--- src/rtl/pipe_hazard_ctrl_pkg.sv ---
// Shared encodings and helpers for the 4-register MIPS pipeline controller.
// Forwarding-source and redirect-target codes live here so stage logic agrees.
package pipe_pkg;

   localparam logic [1:0] FWD_RF  = 2'd0;
   localparam logic [1:0] FWD_EX  = 2'd1;
   localparam logic [1:0] FWD_MEM = 2'd2;
   localparam logic [1:0] FWD_WB  = 2'd3;

   localparam logic REDIR_EXC = 1'b0;
   localparam logic REDIR_EPC = 1'b1;

   localparam int STAGE_ID  = 1;
   localparam int STAGE_EX  = 2;
   localparam int STAGE_MEM = 3;
   localparam int STAGE_WB  = 4;

   function automatic logic stage_match(input logic       valid,
                                        input logic       reg_we,
                                        input logic [4:0] dest,
                                        input logic [4:0] src);
      stage_match = valid & reg_we & (dest != 5'd0) & (dest == src);
   endfunction

   // A load in EX cannot supply data yet, so its match is ignored here.
   function automatic logic [1:0] fwd_pick(input logic ex_hit,
                                           input logic ex_load,
                                           input logic mem_hit,
                                           input logic wb_hit);
      if (ex_hit & ~ex_load) begin
         fwd_pick = FWD_EX;
      end else if (mem_hit) begin
         fwd_pick = FWD_MEM;
      end else if (wb_hit) begin
         fwd_pick = FWD_WB;
      end else begin
         fwd_pick = FWD_RF;
      end
   endfunction

endpackage

--- src/rtl/pipe_hazard_ctrl_div_seq.sv ---
// Divider occupancy sequencer: launches a divide held in EX and counts it down.
// A finished divide parks at count 1 until MEM can accept it.
module div_seq #(
   parameter int DIV_CYCLES = 33
) (
   input  logic clk,
   input  logic reset,
   input  logic ex_valid,
   input  logic ex_div_op,
   input  logic flush,
   input  logic pipe3_allow_in,
   output logic div_start,
   output logic div_busy,
   output logic div_last
);
   import pipe_pkg::*;

   localparam int               CNT_W    = $clog2(DIV_CYCLES);
   localparam logic [CNT_W-1:0] CNT_ZERO = {CNT_W{1'b0}};
   localparam logic [CNT_W-1:0] CNT_ONE  = CNT_W'(1);
   localparam logic [CNT_W-1:0] CNT_LOAD = CNT_W'(DIV_CYCLES - 1);

   logic [CNT_W-1:0] cnt_r;
   logic             start_s;

   // launch decode: only from idle, never on a flush cycle
   always_comb begin
      start_s = ex_valid & ex_div_op & (cnt_r == CNT_ZERO) & ~flush;
   end

   // countdown with hold-at-one while MEM is stalled
   always_ff @(posedge clk) begin
      if (reset) begin
         cnt_r <= CNT_ZERO;
      end else if (flush) begin
         cnt_r <= CNT_ZERO;
      end else if (start_s) begin
         cnt_r <= CNT_LOAD;
      end else if (cnt_r > CNT_ONE) begin
         cnt_r <= cnt_r - CNT_ONE;
      end else if ((cnt_r == CNT_ONE) && pipe3_allow_in) begin
         cnt_r <= CNT_ZERO;
      end else begin
         cnt_r <= cnt_r;
      end
   end

   assign div_start = start_s;
   assign div_busy  = (cnt_r != CNT_ZERO) | start_s;
   assign div_last  = (cnt_r == CNT_ONE);

endmodule

--- src/rtl/pipe_hazard_ctrl.sv ---
// Central hazard controller: allow chain, valid gating, load-use stall,
// forwarding select, WB-commit flush/redirect and divider sequencing.
module pipe_hazard_ctrl #(
   parameter int DIV_CYCLES = 33
) (
   input  logic       clk,
   input  logic       reset,
   input  logic       id_valid,
   input  logic [4:0] id_rs,
   input  logic [4:0] id_rt,
   input  logic       id_rs_use,
   input  logic       id_rt_use,
   input  logic       ex_valid,
   input  logic [4:0] ex_dest,
   input  logic       ex_reg_we,
   input  logic       ex_load_op,
   input  logic       ex_div_op,
   input  logic       mem_valid,
   input  logic [4:0] mem_dest,
   input  logic       mem_reg_we,
   input  logic       mem_ready,
   input  logic       wb_valid,
   input  logic [4:0] wb_dest,
   input  logic       wb_reg_we,
   input  logic       wb_exc,
   input  logic       wb_eret,
   output logic       pipe1_allow_in,
   output logic       pipe2_allow_in,
   output logic       pipe3_allow_in,
   output logic       pipe4_allow_in,
   output logic       pipe1_valid_out,
   output logic       pipe2_valid_out,
   output logic       pipe3_valid_out,
   output logic       flush,
   output logic       redirect_valid,
   output logic       redirect_sel,
   output logic       div_start,
   output logic       div_busy,
   output logic [1:0] fwd_rs_sel,
   output logic [1:0] fwd_rt_sel
);
   import pipe_pkg::*;

   logic flush_s;
   logic load_use_s;
   logic ex_ready_s;
   logic raw3_s;
   logic raw2_s;
   logic raw1_s;
   logic div_last_s;
   logic redir_valid_r;
   logic redir_sel_r;

   // hazard terms and allow chain; a flush opens every stage to bubbles
   always_comb begin
      flush_s    = wb_valid & (wb_exc | wb_eret);
      load_use_s = ex_valid & ex_load_op & ex_reg_we & (ex_dest != 5'd0) &
                   ((id_rs_use & (id_rs == ex_dest)) | (id_rt_use & (id_rt == ex_dest)));
      ex_ready_s = ~ex_div_op | div_last_s;
      raw3_s     = ~mem_valid | mem_ready;
      raw2_s     = ~ex_valid | (ex_ready_s & raw3_s);
      raw1_s     = ~id_valid | (~load_use_s & raw2_s);
   end

   assign flush           = flush_s;
   assign pipe4_allow_in  = 1'b1;
   assign pipe3_allow_in  = raw3_s | flush_s;
   assign pipe2_allow_in  = raw2_s | flush_s;
   assign pipe1_allow_in  = raw1_s | flush_s;
   assign pipe1_valid_out = id_valid & ~load_use_s & ~flush_s;
   assign pipe2_valid_out = ex_valid & ex_ready_s & ~flush_s;
   assign pipe3_valid_out = mem_valid & mem_ready & ~flush_s;

   // forwarding select, EX over MEM over WB
   always_comb begin
      fwd_rs_sel = fwd_pick(stage_match(ex_valid, ex_reg_we, ex_dest, id_rs), ex_load_op,
                            stage_match(mem_valid, mem_reg_we, mem_dest, id_rs),
                            stage_match(wb_valid, wb_reg_we, wb_dest, id_rs));
      fwd_rt_sel = fwd_pick(stage_match(ex_valid, ex_reg_we, ex_dest, id_rt), ex_load_op,
                            stage_match(mem_valid, mem_reg_we, mem_dest, id_rt),
                            stage_match(wb_valid, wb_reg_we, wb_dest, id_rt));
   end

   // one-cycle redirect after a flush; exception wins over eret
   always_ff @(posedge clk) begin
      if (reset) begin
         redir_valid_r <= 1'b0;
         redir_sel_r   <= REDIR_EXC;
      end else if (flush_s) begin
         redir_valid_r <= 1'b1;
         redir_sel_r   <= (wb_eret & ~wb_exc) ? REDIR_EPC : REDIR_EXC;
      end else begin
         redir_valid_r <= 1'b0;
         redir_sel_r   <= redir_sel_r;
      end
   end

   assign redirect_valid = redir_valid_r;
   assign redirect_sel   = redir_sel_r;

   div_seq #(
      .DIV_CYCLES (DIV_CYCLES)
   ) u_div_seq (
      .clk            (clk),
      .reset          (reset),
      .ex_valid       (ex_valid),
      .ex_div_op      (ex_div_op),
      .flush          (flush_s),
      .pipe3_allow_in (pipe3_allow_in),
      .div_start      (div_start),
      .div_busy       (div_busy),
      .div_last       (div_last_s)
   );

endmodule

--- config.mk ---
export PLATFORM = asap7
export DESIGN_NAME = pipe_hazard_ctrl
export DESIGN_NICKNAME = d
export VERILOG_FILES = /design/src/rtl/pipe_hazard_ctrl_pkg.sv /design/src/rtl/pipe_hazard_ctrl_div_seq.sv /design/src/rtl/pipe_hazard_ctrl.sv
export SDC_FILE = /design/constraint.sdc
export NUM_CORES = 1
export LEC_CHECK = 0
export ABC_CLOCK_PERIOD_IN_PS = 270
export BUFFER_PORTS_ARGS = -buffer_cell BUFx2_ASAP7_75t_R
export CAP_MARGIN = 5
export CORE_MARGIN = 1
export CORE_UTILIZATION = 52
export CORNER = BC
export CTS_BUF_LIST = BUFx16f_ASAP7_75t_R
export DETAILED_ROUTE_END_ITERATION = 6
export PLACE_DENSITY = 0.86
export SLEW_MARGIN = 10
export SYNTH_ARGS = -nofsm -noshare
export SYNTH_HDL_FRONTEND = slang
export SYNTH_SLANG_ARGS = --single-unit
--- constraint.sdc ---
# times in ps, capacitances in fF
create_clock -name clk -period 270 [get_ports clk]
set_input_delay 13.5 -clock clk [delete_from_list [all_inputs] [get_ports clk]]
set_output_delay 13.5 -clock clk [all_outputs]
set_load 3 [all_outputs]
--- asap7_excerpts/config.mk ---
# Excerpt of asap7/config.mk
# A value set with ?= is a default, which the design's own settings replace.
export DONT_USE_CELLS          = *x1p*_ASAP7* *xp*_ASAP7*
export DONT_USE_CELLS          += SDF* ICG*
export IO_PLACER_H             ?= M4
export IO_PLACER_V             ?= M5
export MIN_ROUTING_LAYER       ?= M2
export MIN_CLK_ROUTING_LAYER   ?= M4
export MAX_ROUTING_LAYER       ?= M7
--- asap7_excerpts/tech.lef ---
# Excerpt of asap7/lef/asap7_tech_1x_201209.lef
LAYER M2
  TYPE ROUTING ;
  DIRECTION HORIZONTAL ;
  WIDTH 0.018 ;
  PITCH 0.045 0.036 ;
END M2
LAYER M3
  TYPE ROUTING ;
  DIRECTION VERTICAL ;
  PITCH 0.036 ;
  WIDTH 0.018 ;
END M3
LAYER M4
  TYPE ROUTING ;
  DIRECTION HORIZONTAL ;
  PITCH 0.048 ;
  WIDTH 0.024 ;
END M4
LAYER M5
  TYPE ROUTING ;
  DIRECTION VERTICAL ;
  PITCH 0.048 ;
  WIDTH 0.024 ;
END M5
LAYER M6
  TYPE ROUTING ;
  DIRECTION HORIZONTAL ;
  PITCH 0.064 ;
  WIDTH 0.032 ;
END M6
LAYER M7
  TYPE ROUTING ;
  DIRECTION VERTICAL ;
  PITCH 0.064 ;
  WIDTH 0.032 ;
  TYPE ROUTING ;
  DIRECTION VERTICAL ;
END M7
# Excerpt of asap7/lef/asap7sc7p5t_28_R_1x_220121a.lef
SITE asap7sc7p5t
  CLASS CORE ;
  SIZE 0.054 BY 0.270 ;
END asap7sc7p5t
--- asap7_excerpts/setRC.tcl ---
# Excerpt of asap7/setRC.tcl
# kohm/um and fF/um, for estimates until the routed wires are extracted.
set_layer_rc -layer M2 -resistance 4.62311E-02 -capacitance 1.84542E-01
set_layer_rc -layer M3 -resistance 3.63251E-02 -capacitance 1.53955E-01
set_layer_rc -layer M4 -resistance 2.03083E-02 -capacitance 1.89434E-01
set_layer_rc -layer M5 -resistance 1.93005E-02 -capacitance 1.71593E-01
set_layer_rc -layer M6 -resistance 1.18619E-02 -capacitance 1.76146E-01
set_layer_rc -layer M7 -resistance 1.25311E-02 -capacitance 1.47030E-01
set_wire_rc -signal -resistance 3.23151E-02 -capacitance 1.73323E-01
set_wire_rc -clock -resistance 5.13971E-02 -capacitance 1.44549E-01
--- asap7_excerpts/cells.lib ---
/* Excerpt of the cell library that the flow read, with its values unchanged. It holds, for a
   selection of cell families, the type with the most total area after synthesis of run 1. It also
   covers part of the worst setup path after layout of run 1. Delay tables are given for some arcs
   of that path, cut to the rows and columns near its slews and loads. Further tables are examples,
   with their first few index points only. Units and nominal conditions, the same in each file, are
   given once. Everything else is left out. */
/* asap7/lib/NLDM/asap7sc7p5t_INVBUF_RVT_FF_nldm_220122.lib.gz */
library (asap7sc7p5t_INVBUF_RVT_FF_nldm_211120) {
  delay_model : table_lookup;
  capacitive_load_unit (1,ff);
  leakage_power_unit : "1pW";
  time_unit : "1ps";
  voltage_unit : "1V";
  nom_temperature : 0;
  nom_voltage : 0.77;
  operating_conditions (PVT_0P77V_0C) {
    process : 1;
    temperature : 0;
    voltage : 0.77;
  }
  cell (INVx1_ASAP7_75t_R) {
    area : 0.04374;
    leakage_power () {
      value : 32.6162;
    }
    pin (Y) {
      direction : output;
      function : "!A";
      max_capacitance : 46.08;
    }
    pin (A) {
      direction : input;
      capacitance : 0.683716;
    }
  }
}
/* asap7/lib/NLDM/asap7sc7p5t_OA_RVT_FF_nldm_211120.lib.gz */
library (asap7sc7p5t_OA_RVT_FF_nldm_211120) {
  lu_table_template (delay_template_7x7_x1) {
    variable_1 : input_net_transition;
    variable_2 : total_output_net_capacitance;
  }
  cell (OAI21x1_ASAP7_75t_R) {
    area : 0.11664;
    pin (Y) {
      direction : output;
      function : "(!A1 * !A2) + (!B)";
      max_capacitance : 46.08;
      timing () {
        related_pin : "A2";
        timing_sense : negative_unate;
        timing_type : combinational;
        cell_rise (delay_template_7x7_x1) {
          index_1 ("10, 20, 40");
          index_2 ("1.44, 2.88");
          values ( \
            "10.7015, 14.4116", \
            "12.7978, 16.8088", \
            "15.9262, 20.5735" \
          );
        }
      }
    }
    pin (A1) {
      direction : input;
      capacitance : 1.23921;
    }
    pin (A2) {
      direction : input;
      capacitance : 1.07892;
    }
    pin (B) {
      direction : input;
      capacitance : 1.37889;
    }
  }
}
/* asap7/lib/NLDM/asap7sc7p5t_SIMPLE_RVT_FF_nldm_211120.lib.gz */
library (asap7sc7p5t_SIMPLE_RVT_FF_nldm_250407) {
  lu_table_template (delay_template_7x7) {
    variable_1 : input_net_transition;
    variable_2 : total_output_net_capacitance;
  }
  power_lut_template (power_template_7x7) {
    variable_1 : input_transition_time;
    variable_2 : total_output_net_capacitance;
  }
  cell (AND3x1_ASAP7_75t_R) {
    area : 0.08748;
    cell_leakage_power : 64.4823;
    leakage_power () {
      value : 64.4823;
    }
    pin (Y) {
      direction : output;
      function : "(A * B * C)";
      max_capacitance : 46.08;
    }
    pin (A) {
      direction : input;
      capacitance : 0.653322;
    }
    pin (B) {
      direction : input;
      capacitance : 0.612447;
    }
    pin (C) {
      direction : input;
      capacitance : 0.645417;
    }
  }
  cell (AND4x1_ASAP7_75t_R) {
    area : 0.10206;
    pin (Y) {
      direction : output;
      function : "(A * B * C * D)";
      max_capacitance : 46.08;
      timing () {
        related_pin : "A";
        timing_sense : positive_unate;
        timing_type : combinational;
        cell_rise (delay_template_7x7) {
          index_1 ("20, 40");
          index_2 ("0.72, 1.44, 2.88");
          values ( \
            "22.7831, 25.654, 30.4707", \
            "26.5672, 29.4923, 34.4487" \
          );
        }
      }
    }
    pin (A) {
      direction : input;
      capacitance : 0.65759;
    }
    pin (B) {
      direction : input;
      capacitance : 0.613859;
    }
    pin (C) {
      direction : input;
      capacitance : 0.612111;
    }
    pin (D) {
      direction : input;
      capacitance : 0.630056;
    }
  }
  cell (NAND2x1_ASAP7_75t_R) {
    area : 0.08748;
    pin (Y) {
      direction : output;
      function : "(!A) + (!B)";
      max_capacitance : 46.08;
      timing () {
        related_pin : "B";
        timing_sense : negative_unate;
        timing_type : combinational;
        cell_fall (delay_template_7x7) {
          index_1 ("5, 10, 20");
          index_2 ("2.88, 5.76");
          values ( \
            "9.56679, 15.401", \
            "11.0664, 16.9149", \
            "13.8238, 19.9753" \
          );
        }
      }
    }
    pin (A) {
      direction : input;
      capacitance : 1.07898;
    }
    pin (B) {
      direction : input;
      capacitance : 1.08055;
    }
  }
  cell (OR2x4_ASAP7_75t_R) {
    area : 0.11664;
    pin (Y) {
      direction : output;
      function : "(A) + (B)";
      max_capacitance : 184.32;
      timing () {
        related_pin : "B";
        timing_sense : positive_unate;
        timing_type : combinational;
        cell_rise (delay_template_7x7) {
          index_1 ("10, 20");
          index_2 ("2.88, 5.76, 11.52");
          values ( \
            "20.0819, 22.7622, 27.3004", \
            "23.2082, 25.8746, 30.4083" \
          );
        }
      }
    }
    pin (A) {
      direction : input;
      capacitance : 0.573016;
    }
    pin (B) {
      direction : input;
      capacitance : 0.571923;
    }
  }
  cell (XNOR2x2_ASAP7_75t_R) {
    area : 0.16038;
    cell_leakage_power : 154.365;
    leakage_power () {
      value : 154.365;
    }
    pin (Y) {
      direction : output;
      function : "(A * B) + (!A * !B)";
      max_capacitance : 92.16;
      internal_power () {
        related_pin : "B";
        rise_power (power_template_7x7) {
          index_1 ("5, 10, 20");
          index_2 ("1.44, 2.88");
          values ( \
            "1.28126, 1.30148", \
            "1.26902, 1.28803", \
            "1.2616, 1.28099" \
          );
        }
      }
    }
    pin (A) {
      direction : input;
      capacitance : 1.08224;
    }
    pin (B) {
      direction : input;
      capacitance : 1.01434;
    }
  }
}
/* asap7/lib/NLDM/asap7sc7p5t_SEQ_RVT_FF_nldm_220123.lib */
library (asap7sc7p5t_SEQ_RVT_FF_nldm_220123) {
  lu_table_template (delay_template_7x7) {
    variable_1 : input_net_transition;
    variable_2 : total_output_net_capacitance;
  }
  cell (DFFHQNx1_ASAP7_75t_R) {
    area : 0.2916;
    leakage_power () {
      value : 150.698;
    }
    pin (QN) {
      direction : output;
      function : "IQN";
      max_capacitance : 46.08;
      timing () {
        related_pin : "CLK";
        timing_sense : non_unate;
        timing_type : rising_edge;
        cell_rise (delay_template_7x7) {
          index_1 ("5, 10");
          index_2 ("2.88, 5.76");
          values ( \
            "42.5329, 51.6495", \
            "44.0722, 53.2093" \
          );
        }
      }
    }
    pin (CLK) {
      direction : input;
      capacitance : 0.52201;
    }
    pin (D) {
      direction : input;
      capacitance : 0.62135;
    }
    ff (IQN,IQNN) {
      clocked_on : "CLK";
      next_state : "!D";
    }
  }
}
**After elaboration in Yosys (flattened, before gate mapping)**

Cells that the tools add are included.
Widths: inputs -> output; s select.

- Register bits: 8
- Output and inout bits: 16
- Memory bits (writable): 0
- ROM bits: 0
- Word-level logic and storage cells: 87
- Memories kept: 0
- Bits of input ports: 41
- Bits in latches: 0

- Shift-type cells: 0
- Add/subtract/negate cells: 1
- Equal/unequal tests: 9
- Muxes and demuxes: 11
- Div/mod/pow operators: 0
- Bitwise gates (word level): 51
- Magnitude comparators: 1
- $mul: 0
- Reductions and logical operators: 10

Operator list:

| operator | number |
|---|---|
| $eq 5x5->1 | 8 |
| $and 1x1->1 | 33 |
| $mux 6 | 3 |
| $reduce_bool 5->1 | 3 |
| $mux 2 | 6 |
| $or 1x1->1 | 10 |
| $not 1->1 | 8 |
| $eq 6x1->1 const B | 1 |
| $gt 6x1->1 const B | 1 |
| $logic_not 6->1 | 1 |
| $reduce_bool 6->1 | 1 |
| $sub 6x1->6 const B | 1 |
| $reduce_bool 3->1 | 1 |
| $reduce_or 3->1 | 1 |
| $mux 1 | 2 |
| $reduce_bool 2->1 | 1 |
| $reduce_or 2->1 | 1 |
| $logic_and 1x1->1 | 1 |

**Depth between registers and ports, before layout**

Gate-level depths: netlist of run 1.

- Word-level depth: 8
- Depth in mapped cells: 6
- Depth with buffers taken out: 6

**By module**

A second synthesis of run 1 with hierarchy kept.

- Cell total of the unflattened synthesis: 123
- Area total of the unflattened synthesis: 15.134 µm²

Modules (own cells, without submodules):

| module | instances | cells an instance | area each (µm²) | sequential area each (µm²) |
|---|---|---|---|---|
| pipe_hazard_ctrl | 1 | 89 | 10.250 | 0.583 |
| div_seq | 1 | 34 | 4.884 | 1.750 |

**Worst setup path before layout of run 1**

OpenSTA, ideal clock, no wires.

- Kind: register to register
- Start point: reg u_div_seq.cnt_r[1]
- End point: reg u_div_seq.cnt_r[5]
- Path slack: 109.7 ps
- Arrival: 145.3 ps
- Stages on the path, launching flop included: 5
- Required time: 254.9 ps
- Library setup time: 15.1 ps
- Period minus slack after synthesis: 160.3 ps
- Path buffers: 0
- Cell sequence: DFFHQNx1 -> AND5x2 -> AND4x2 -> AND2x2 -> OA21x2

- Word-level cells in the longest chain between the ends: 4
- Elaborated cells between the ends (all ways): 10
- Those cells by class: 1 x add/sub; 1 x order compare; 1 x eq/ne; 2 x mux; 2 x bitwise; 3 x reduce/logical

Ends and longest elaborated chain:

| what | line | source |
|---|---|---|
| start: declaration | pipe_hazard_ctrl_div_seq.sv:23 | `logic [CNT_W-1:0] cnt_r;` |
| start signal: assignment | pipe_hazard_ctrl_div_seq.sv:40 | `cnt_r <= cnt_r - CNT_ONE;` |
| start signal: assignment | pipe_hazard_ctrl_div_seq.sv:44 | `cnt_r <= cnt_r;` |
| $logic_not 6->1 (*) | pipe_hazard_ctrl_div_seq.sv:28 | `start_s = ex_valid & ex_div_op & (cnt_r == CNT_ZERO) & ~flush;` |
| $and 1x1->1 (*) (2 in series) | pipe_hazard_ctrl_div_seq.sv:28 |  |
| net div_start | pipe_hazard_ctrl.sv:37 | `output logic div_start,` |
| $reduce_bool 3->1 (no line) / $mux 6 (equally long branches) | -- |  |

Mark *: on every way through the listed nets, which the timed path passes. The rest lies on a longest branch.
A chain may end at the register's enable or synchronous reset.

**Worst setup path after layout of run 1**

- Start point: reg u_div_seq.cnt_r[4]
- End point: out pipe2_allow_in

- Word-level cells in the longest chain between the ends: 5

Ends and longest elaborated chain:

| what | line | source |
|---|---|---|
| $eq 6x1->1 | pipe_hazard_ctrl_div_seq.sv:50 | `assign div_last = (cnt_r == CNT_ONE);` |
| $or 1x1->1 | pipe_hazard_ctrl.sv:59 | `ex_ready_s = ~ex_div_op \| div_last_s;` |
| $and 1x1->1 | pipe_hazard_ctrl.sv:61 | `raw2_s = ~ex_valid \| (ex_ready_s & raw3_s);` |
| $or 1x1->1 | pipe_hazard_ctrl.sv:61 |  |
| $or 1x1->1 | pipe_hazard_ctrl.sv:68 | `assign pipe2_allow_in = raw2_s \| flush_s;` |
| end: declaration | pipe_hazard_ctrl.sv:28 | `output logic pipe2_allow_in,` |

Every way passes these cells.

**Cells and area after synthesis of run 1, for the excerpt's cell types**

Cells by type:

| library cell | number | area (µm²) |
|---|---|---|
| XNOR2x2 | 27 | 4.330 |
| DFFHQNx1 | 8 | 2.333 |
| AND3x1 | 15 | 1.312 |
| INVx1 | 16 | 0.700 |
| NAND2x1 | 8 | 0.700 |
| AND4x1 | 5 | 0.510 |
| OAI21x1 | 3 | 0.350 |
| OR2x4 | 1 | 0.117 |
| types not in the excerpt (20) | 46 | 4.928 |
| all cells | 129 | 15.280 |

**Worst setup path after layout of run 1, arc by arc**

With extracted wires. A load is pins plus wire; the timer also models wire resistance, so a delay can differ from the table's value at that load.

- Kind: register to output
- Launch clock arrival: 26.7 ps

Arc by arc:

| library cell | timing arc | transitions | input wire delay (ps) | slew at the input (ps) | fanout | load capacitance (fF) | cell delay (ps) |
|---|---|---|---|---|---|---|---|
| DFFHQNx1 | CLK -> QN | rise -> rise | 0.0 | 5.6 | 4 | 4.67 | 48.3 |
| AND4x1 | A -> Y | rise -> rise | 0.2 | 37.2 | 1 | 1.28 | 28.2 |
| NAND2x1 | B -> Y | rise -> fall | 0.2 | 14.2 | 7 | 5.48 | 17.4 |
| OAI21x1 | A2 -> Y | fall -> rise | 0.5 | 30.6 | 2 | 1.61 | 15.0 |
| AO21x1 | A2 -> Y | rise -> rise | 0.1 | 23.4 | 2 | 1.51 | 18.9 |
| OR2x4 | B -> Y | rise -> rise | 0.1 | 12.6 | 1 | 0.64 | 18.8 |
| BUFx2 | A -> Y | rise -> rise | 0.1 | 6.8 | 1 | 3.20 | 16.0 |

- Arrival: 190.7 ps
- Required time: 256.5 ps
- Path slack: 65.8 ps

==> results of run 1 <==
## cell usage after synthesis
cell type	number	share of area
AND2x2	6	0.034
AND3x1	15	0.086
AND4x1	5	0.033
AND4x2	1	0.0076
AND5x1	2	0.015
AND5x2	1	0.019
AO21x1	7	0.040
AO221x1	3	0.029
AO32x2	1	0.0086
AOI21x1	2	0.015
BUFx2	1	0.0048
BUFx3	1	0.0057
DFFHQNx1	8	0.15
INVx1	16	0.046
INVx4	1	0.0057
NAND2x1	8	0.046
NOR2x1	4	0.023
NOR3x1	1	0.010
OA211x2	1	0.0076
OA21x2	4	0.027
OAI21x1	3	0.023
OR2x2	1	0.0057
OR2x4	1	0.0076
OR3x1	3	0.017
OR5x1	3	0.023
TIEHIx1	1	0.0029
XNOR2x2	27	0.28
XOR2x2	2	0.021
## registers in the layout, indices dropped and copies added (netlist names)
register and flops:
redirect_valid 1, u_div_seq.cnt_r 6, redirect_sel 1
## through the flow
| stage | instance area (um^2) | util | power, W | std cells | worst slack, ps |
|---|---|---|---|---|---|
| 4_1_cts | 21.3 | 0.776 | 0.000451 | 224 | 66.6 |
| 6_report | 21.3 | 0.776 | 0.000452 | 224 | 65.8 |
| 3_3_place_gp | 20.2 | 0.738 | 0.000321 | 220 | 99.9 |
| 2_1_floorplan | 15.3 | - | 0.000280 | 129 | 110 |
| 3_5_place_dp | 20.2 | 0.738 | 0.000323 | 220 | 98.3 |
| 5_1_grt | 21.3 | 0.776 | 0.000464 | 224 | 60.6 |
## worst max path at each step
stage | start | to | slack [ps] | cells after the start
after detailed placement | u_div_seq.cnt_r[4] | pipe2_allow_in | 98 | 6
after CTS | u_div_seq.cnt_r[4] | pipe2_allow_in | 67 | 6
after global routing | u_div_seq.cnt_r[4] | pipe2_allow_in | 61 | 6
final | u_div_seq.cnt_r[4] | pipe2_allow_in | 66 | 6
after floorplan | u_div_seq.cnt_r[1] | u_div_seq.cnt_r[5] | 110 | 4
after global placement | u_div_seq.cnt_r[4] | pipe2_allow_in | 100 | 6
## cell families (layout without fill, tap and decap cells)
group / after synthesis / count (layout) / synth area share
and+or+nand+nor: 51 / 51 / 0.328
xor gates and xnor gates: 29 / 29 / 0.304
AOI/OAI and AO/OA: 21 / 21 / 0.150
buffers and inverters: 19 / 76 / 0.0620
DFF: 8 / 8 / 0.153
other: 1 / 1 / 0.00286
## per-layer routing
metal	wire length, um	GRT usage
M4	44	0.0406
M7	0	0
M2	125	0.155
M3	174	0.172
M6	0	0
M5	28	0.0466
## what timing repair did
item	in CTS	in global routing
hold endpoints to repair	1	0
setup buffers	0	0
hold buffers	1	0
## area by class of cell
| class | count | area (um^2) |
|---|---|---|
| Inverter | 17 | 0.787 |
| Multi-Input combinational cell | 101 | 12.0 |
| Sequential cell | 8 | 2.33 |
| Fill cell | 152 | 6.15 |
| Tie cell | 1 | 0.0437 |
| Clock buffer | 3 | 0.962 |
| Tap cell | 38 | 1.11 |
| Timing Repair Buffer | 56 | 4.08 |
## power by group
group	switching [W]	internal, W	leakage (nW)
Combinational	0.000105	0.000134	12.7
Sequential	0.0000207	0.0000680	1.31
Clock	0.0000243	0.000101	0.978
## worst max-delay path, stage by stage (launching register included)
cell      delay (ps)
DFFHQNx1          48
AND4x1            28
NAND2x1           17
OAI21x1           15
AO21x1            19
OR2x4             19
BUFx2             16
==> summary.md, run 1 <==
| Metric | Value |
|---|---|
| Nets | 229 |
| Arrival @ worst endpoint | roughly 190 ps |
| CP Capture Type | primary output |
| TritonCTS clock tree | done |
| Syn. warnings | 1 |
| Initial Utilization | 0.557 |
| Root Driver | BUFx16f |
| Placer Congestion | roughly 0.55 |
| DRC | 0 |
| Avg WL per Cell | approximately 1.7 um |
| Leak pwr | approximately 15 nW |
| Fmax | about 5000 MHz |
| HP Start | reset |
| Fin. Hold Viols | 0 |
| Total gr overflow | 0 |
| Slew at the pin closest to its max-slew limit | ~63 ps |
| Area Growth Syn to Fin | 39.2% |
| Share of cells above drive strength 1 | 0.565 |
| Die Wd | ~7.4 um |
| Num Clock Sinks | 8 |
| Period utilization | 0.756 |
| R2R Path End | u_div_seq.cnt_r[3] |
| Status | completed |
| Clock Latency Late Sink | 27 ps |
| Max Cap Viol | 0 |
| Num CTS Buffers | 3 |
| Buffer depth of the longest clock path | 2 |
| Synthesized flop and latch total | 8 |
| I/O Pins | 57 |
| Clock transition at the registers of the reported paths | 6 ps |
| Die area | roughly 55 um^2 |
| Hold Crit Depth | 3 |
| GRT Total Usage | 0.0846 |
| Core Rows | 19 |
| Hold WC Path Type | input pin to flop |
| Slew headroom | 0.805 |
| # diodes | 0 |
| Drt pass-1 iters | 2 |
| CP Data Required Time | 257 ps |
| First-pass GRT wire length | 623 um |
| Library cells used by synthesis | 28 |
| Routed via count | roughly 1,400 |
| Worst Path Max Fanout | 7 |
| Power Density | between 20,000 and 25,000 nW/um^2 |
| DR vias/cell | around 6 |
| Antenna Nets Post-Route | 0 |
| RSZ-0062 raised after global routing | false |
| Worst r2r src | u_div_seq.cnt_r[1] |
| Slew Limit Fails | 0 |
| Vias in the first global route | 1,484 |
| Initial drt markers | 26 |
| R2r worst-path depth | 5 |
| Syn_area_per_cell | ~0.12 um^2 |
| Mapped Cells | ~130 |
| Most frequent cells in the layout | BUFx2 (56), XNOR2x2 (27), INVx1 (16) |
| Setup Crit Path Kind | flop to primary output |
| Post-Syn Area | 15.3 um^2 |
| Worst R2R Setup Slack | roughly 110 ps |
| Final wirelength | approximately 370 um |
| Core area | between 20 and 30 um^2 |
| Final hold slack | about 12 ps |
| Post-cts resize count | 0 |
| Hpwl dp | roughly 330 um |
| Syn_nets | between 150 and 200 |
| PortBufs | 55 |
| H-Tree Depth | 1 |
| Most common cell after layout, fill and taps aside | BUFx2 |
| Tmin final | 204 ps |
| TNS Setup | 0 ps |
| Die Ht | ~7.4 um |
| Worst setup SP type | flop |
| Clk_skew | 0.703 ps |
| Worst vdd ir | about 13 mV |
| Finish-stage setup viols | 0 |
| Largest net degree at the start of global routing | 10 |
| Hold path endpoint | redirect_valid |
| Sequential-to-total area share from yosys stat | 0.153 |
Power figures use the tool's default switching activity.
==> run 2, diff against run 1 <==
- ABC_CLOCK_PERIOD_IN_PS: 270 -> 180
- CORE_UTILIZATION: 52 -> 43
- PLACE_DENSITY: 0.86 -> 0.76
- clock period: 270 -> 180 ps (I/O delays scaled with it)
==> summary.md, run 2 (same netlist as run 1, synthesis figures left out) <==
| Metric | Value |
|---|---|
| Buffer depth of the longest clock path | 2 |
| CP Capture Type | primary output |
| Max Cap Viol | 0 |
| Slew headroom | 0.837 |
| Period utilization | 0.989 |
| Clock share of power | 0.250 |
| Num Clock Sinks | 8 |
| R2r worst-path depth | 6 |
| Sw Share | 0.323 |
| Finish-stage setup viols | 0 |
| Power Density | roughly 33,000 nW/um^2 |
| Worst R2R Setup Slack | 12 ps |
| Fmax | between 5000 and 6000 MHz |
| Clock Latency Late Sink | approximately 27 ps |
| Worst vdd ir | roughly 26 mV |
| I/O Pins | 57 |
| Fin. Hold Viols | 0 |
| Clock transition at the registers of the reported paths | approximately 5.6 ps |
| Total Power | about 0.00075 W |
| Setup Crit Path Kind | flop to primary output |
| Final hold slack | between 7 and 8 ps |
| Num CTS Buffers | 3 |
| Placer Congestion | just over 0.5 |
| Worst setup SP type | flop |
| Fill cells | 180 |
| Antenna Nets Post-Route | 0 |
| CP Data Required Time | 171 ps |
| Comb power frac | 0.592 |
| Drt pass-1 iters | 2 |
| Worst Path Max Fanout | 3 |
| M2 wire length | 125 um |
| Share of cells above drive strength 1 | 0.594 |
| Vias in the first global route | 1,518 |
| Hold path endpoint | redirect_valid |
| Hold WC Path Type | input pin to flop |
| HP Start | reset |
| Switching power | 0.000241 W |
| M3 wire len | 200 um |
| DR vias/cell | ~6.1 |
| Total gr overflow | 0 |
| Slowest stage cell on the critical path | DFFHQNx1 |
| DRC | 0 |
| Max FFs per register | 6 |
| Largest net degree at the start of global routing | 8 |
| Final wirelength | 412 um |
| Status | completed |
| Most common cell after layout, fill and taps aside | BUFx2 |
| H-Tree Depth | 1 |
| Hold Crit Depth | 3 |
| Clk_skew | between 0.7 and 0.8 ps |
| Initial Utilization | 0.458 |
| Design Area, Final | ~23 um^2 |
| Slew Limit Fails | 0 |
| # diodes | 0 |
| Worst path cell trace | AND4x1, NAND2x1, OAI21x1, AO21x1, OR2x6, BUFx6f |
| PortBufs | 55 |
| Die Wd | ~8 um |
| Finished Core Util | 0.675 |
| Max incr delay on CP | 43 ps |
| Sequential Power Share | 0.158 |
| Area Growth Syn to Fin | 47.4% |
| Root Driver | BUFx16f |
| TritonCTS clock tree | done |
| R2R Path End | u_div_seq.cnt_r[4] |
| Die area | between 60 and 70 um^2 |
| RSZ-0062 raised after global routing | true |
| Initial drt markers | 8 |
| Most frequent cells in the layout | BUFx2 (53), XNOR2x2 (27), INVx1 (16) |
| Tmin final | about 180 ps |
| Worst r2r src | u_div_seq.cnt_r[1] |
| Avg WL per Cell | ~1.7 um |
| Leak pwr | around 17 nW |
| Core area | approximately 33 um^2 |
| Core Rows | 21 |
| First-pass GRT wire length | between 600 and 700 um |
| Top reg by flops | u_div_seq.cnt_r |
| Arrival @ worst endpoint | 169 ps |
| Post-DP Area | roughly 21 um^2 |
| GRT Total Usage | 0.0861 |
| Hpwl dp | ~350 um |
| Die Ht | ~8 um |
| WL M4 | 51 um |
| Nets | 240 |
| Routed via count | approximately 1,500 |
| P_int | between 0.0005 and 0.0006 W |
| Slew at the pin closest to its max-slew limit | ~52 ps |
-- run 2: worst max-delay path by stage --
stage	start	end	slack, ps	cells after the start
after floorplan	u_div_seq.cnt_r[1]	u_div_seq.cnt_r[5]	20	4
after global placement	u_div_seq.cnt_r[1]	u_div_seq.cnt_r[3]	20	5
after detailed placement	u_div_seq.cnt_r[1]	u_div_seq.cnt_r[3]	18	5
after CTS	u_div_seq.cnt_r[3]	pipe2_valid_out	0.5	6
after global routing	u_div_seq.cnt_r[3]	pipe1_allow_in	-2	6
final	u_div_seq.cnt_r[3]	pipe2_allow_in	2	6
-- run 2: stage by stage --
stage               setup TNS (ps)  worst slack, ps  instances
CTS                              0            0.475        239
global route                 -4.06            -1.60        239
floorplan                        0             19.7        129
finish                           0             1.93        239
detailed placement               0             18.0        227
global placement                 0             20.2        227
-- run 2: worst max-delay path: cells and delay by family, from the launching register on --
family,cells,cell delay (ps)
buffers and inverters,1,12
DFF,1,43
AOI/OAI and AO/OA,2,32
and+or+nand+nor,3,54
-- run 2: layout make-up --
class / count / area (um^2) / share of cell area
multi-input combinational: 101 / 12.0 / 0.533
timing repair buffer: 67 / 5.15 / 0.228
sequential: 8 / 2.35 / 0.104
tap: 42 / 1.22 / 0.0544
clock buffer: 3 / 0.962 / 0.0427
inverter: 17 / 0.787 / 0.0350
tie: 1 / 0.0437 / 0.00194
-- run 2: power by group through the flow --
stage	Clock (W)	Combinational (W)	Sequential (W)
floorplan	0	0.000299	0.000121
global placement	0	0.000380	0.000123
detailed placement	0	0.000386	0.000124
CTS	0.000188	0.000435	0.000118
global route	0.000190	0.000457	0.000119
finish	0.000187	0.000442	0.000118
-- run 2: layer usage --
metal  track usage  vias to the layer above  share of wire
M7               0                        -              0
M1               -                      581              -
M6               0                        0              0
M5          0.0482                        0          0.083
M4          0.0423                       34           0.12
M3           0.182                      112           0.49
M2           0.149                      723           0.30
-- run 2: timing repair --
| item | in CTS | in global routing |
|---|---|---|
| setup buffers | 8 | 0 |
| pin swaps | 3 | 4 |
| hold buffers | 1 | 0 |
| endpoints found under the hold margin | 1 | 0 |
| gates resized for setup | 2 | 5 |
| endpoints found under the setup margin | 3 | 3 |
==> run 3, diff against run 2 <==
- CELL_PAD_IN_SITES_DETAIL_PLACEMENT: default -> 1
- CELL_PAD_IN_SITES_GLOBAL_PLACEMENT: default -> 1
- CORE_UTILIZATION: 43 -> 32
- PLACE_DENSITY: 0.76 -> 0.77
==> summary.md, run 3 (same netlist as run 1, synthesis figures left out) <==
| Metric | Value |
|---|---|
| Most frequent cells in the layout | BUFx2 (53), XNOR2x2 (27), INVx1 (16) |
| Drt pass-1 iters | 2 |
| Final wirelength | approximately 420 um |
| Clock transition at the registers of the reported paths | about 5.8 ps |
| Final hold slack | between 6 and 7 ps |
| Placer Congestion | between 0.5 and 0.6 |
| DR vias/cell | between 5 and 6 |
| Worst setup SP type | flop |
| Total gr overflow | 0 |
| Largest net degree at the start of global routing | 8 |
| CP Data Required Time | 171 ps |
| Worst vdd ir | around 5.8 mV |
| CP Capture Type | primary output |
| Root Driver | BUFx16f |
| Vias in the first global route | 1,516 |
| Nets | roughly 240 |
| Routed via count | 1,390 |
| Power Density | 32,300 nW/um^2 |
| Fill cells | 360 |
| I/O Pins | 57 |
| Antenna Nets Post-Route | 0 |
| Finish-stage setup viols | 0 |
| Hpwl dp | approximately 380 um |
| RSZ-0062 raised after global routing | true |
| Slew Limit Fails | 0 |
| TritonCTS clock tree | done |
| Tmin final | between 150 and 200 ps |
| Num Clock Sinks | 8 |
| Max Cap Viol | 0 |
| Leak pwr | 16.0 nW |
| Top reg by flops | u_div_seq.cnt_r |
| H-Tree Depth | 1 |
| TNS Setup | 0 ps |
| Initial drt markers | 9 |
| Avg WL per Cell | around 1.8 um |
| Fmax | ~5600 MHz |
| Arrival @ worst endpoint | 170 ps |
| Total Power | between 0.0007 and 0.0008 W |
| Multi-input gate area | approximately 12 um^2 |
| Die Wd | approximately 9 um |
| Slew at the pin closest to its max-slew limit | ~52 ps |
| Setup Crit Path Kind | flop to primary output |
| Area Growth Syn to Fin | 46.0% |
| Core Rows | 25 |
| Hold WC Path Type | input pin to flop |
| Sequential Area | 2.33 um^2 |
| Num CTS Buffers | 3 |
| Design Area, Final | 22.3 um^2 |
| Share of cells above drive strength 1 | 0.578 |
| Status | completed |
| Clock Latency Late Sink | about 27 ps |
| GRT Total Usage | 0.0709 |
| Period utilization | 0.995 |
| Die area | between 70 and 80 um^2 |
| First-pass GRT wire length | 706 um |
| PortBufs | 55 |
| Max FFs per register | 6 |
| Initial Utilization | 0.330 |
| Worst slack at placement | around 18 ps |
| Final worst slack | between 0.8 and 0.9 ps |
| # diodes | 0 |
| Slew headroom | 0.837 |
| Clk_skew | between 0.6 and 0.7 ps |
| Core area | ~46 um^2 |
| Worst Path Max Fanout | 4 |
| Most common cell after layout, fill and taps aside | BUFx2 |
| DRC | 0 |
| Die Ht | 8.91 um |
| Fin. Hold Viols | 0 |
| Buffer depth of the longest clock path | 2 |
| Post-DP Area | between 20 and 25 um^2 |
==> run 3: through the flow <==
| stage | util | cells |
|---|---|---|
| 6_report | 0.482 | 242 |
| 5_1_grt | 0.482 | 242 |
| 4_1_cts | 0.481 | 242 |
| 3_5_place_dp | 0.450 | 235 |
| 3_3_place_gp | 0.450 | 235 |
| 2_1_floorplan | - | 129 |
==> run 3: layout make-up <==
class / count / share of cell area
tie cells: 1 / 0.00196
flip-flops and latches: 8 / 0.105
clock buffers: 3 / 0.0431
inverters: 17 / 0.0353
repair buffers: 62 / 0.211
multi-input cells: 101 / 0.539
well taps: 50 / 0.0654
==> run 3: timing repair <==
| action | 4_1_cts | 5_1_grt |
|---|---|---|
| setup endpoints to repair | 4 | 4 |
| setup buffers | 3 | 0 |
| pin swaps | 4 | 1 |
| hold buffers | 1 | 0 |
| resized for setup | 4 | 2 |
| hold endpoints to repair | 1 | 0 |
==> run 3: final timing paths <==
path | cells past startpoint | start | endpoint | slack, ps
worst min register to register | 2 | redirect_sel | redirect_sel | 48
worst max-delay path | 6 | u_div_seq.cnt_r[3] | pipe1_allow_in | 0.9
worst max register to register | 5 | u_div_seq.cnt_r[3] | u_div_seq.cnt_r[3] | 23
worst min-delay path | 3 | reset | redirect_valid | 6
==> run 3: power breakdown <==
part           internal (W)  leakage [nW]  switching, W
Clock              0.000151         0.978     0.0000381
Sequential         0.000102          1.31     0.0000177
Combinational      0.000232          13.8      0.000179
==> run 3: worst max-delay path, cell delays in order, from the launching register on <==
cell      delay, ps
DFFHQNx1         45
AND4x1           27
NAND2x1          10
OAI21x1          12
AO21x1           18
AO21x1           15
BUFx3            15
==> run 3: per-layer routing <==
metal	wire length (um)	GRT usage
M3	209	0.154
M4	50	0.0373
M7	0	0
M5	25	0.0253
M6	0	0
M2	139	0.126
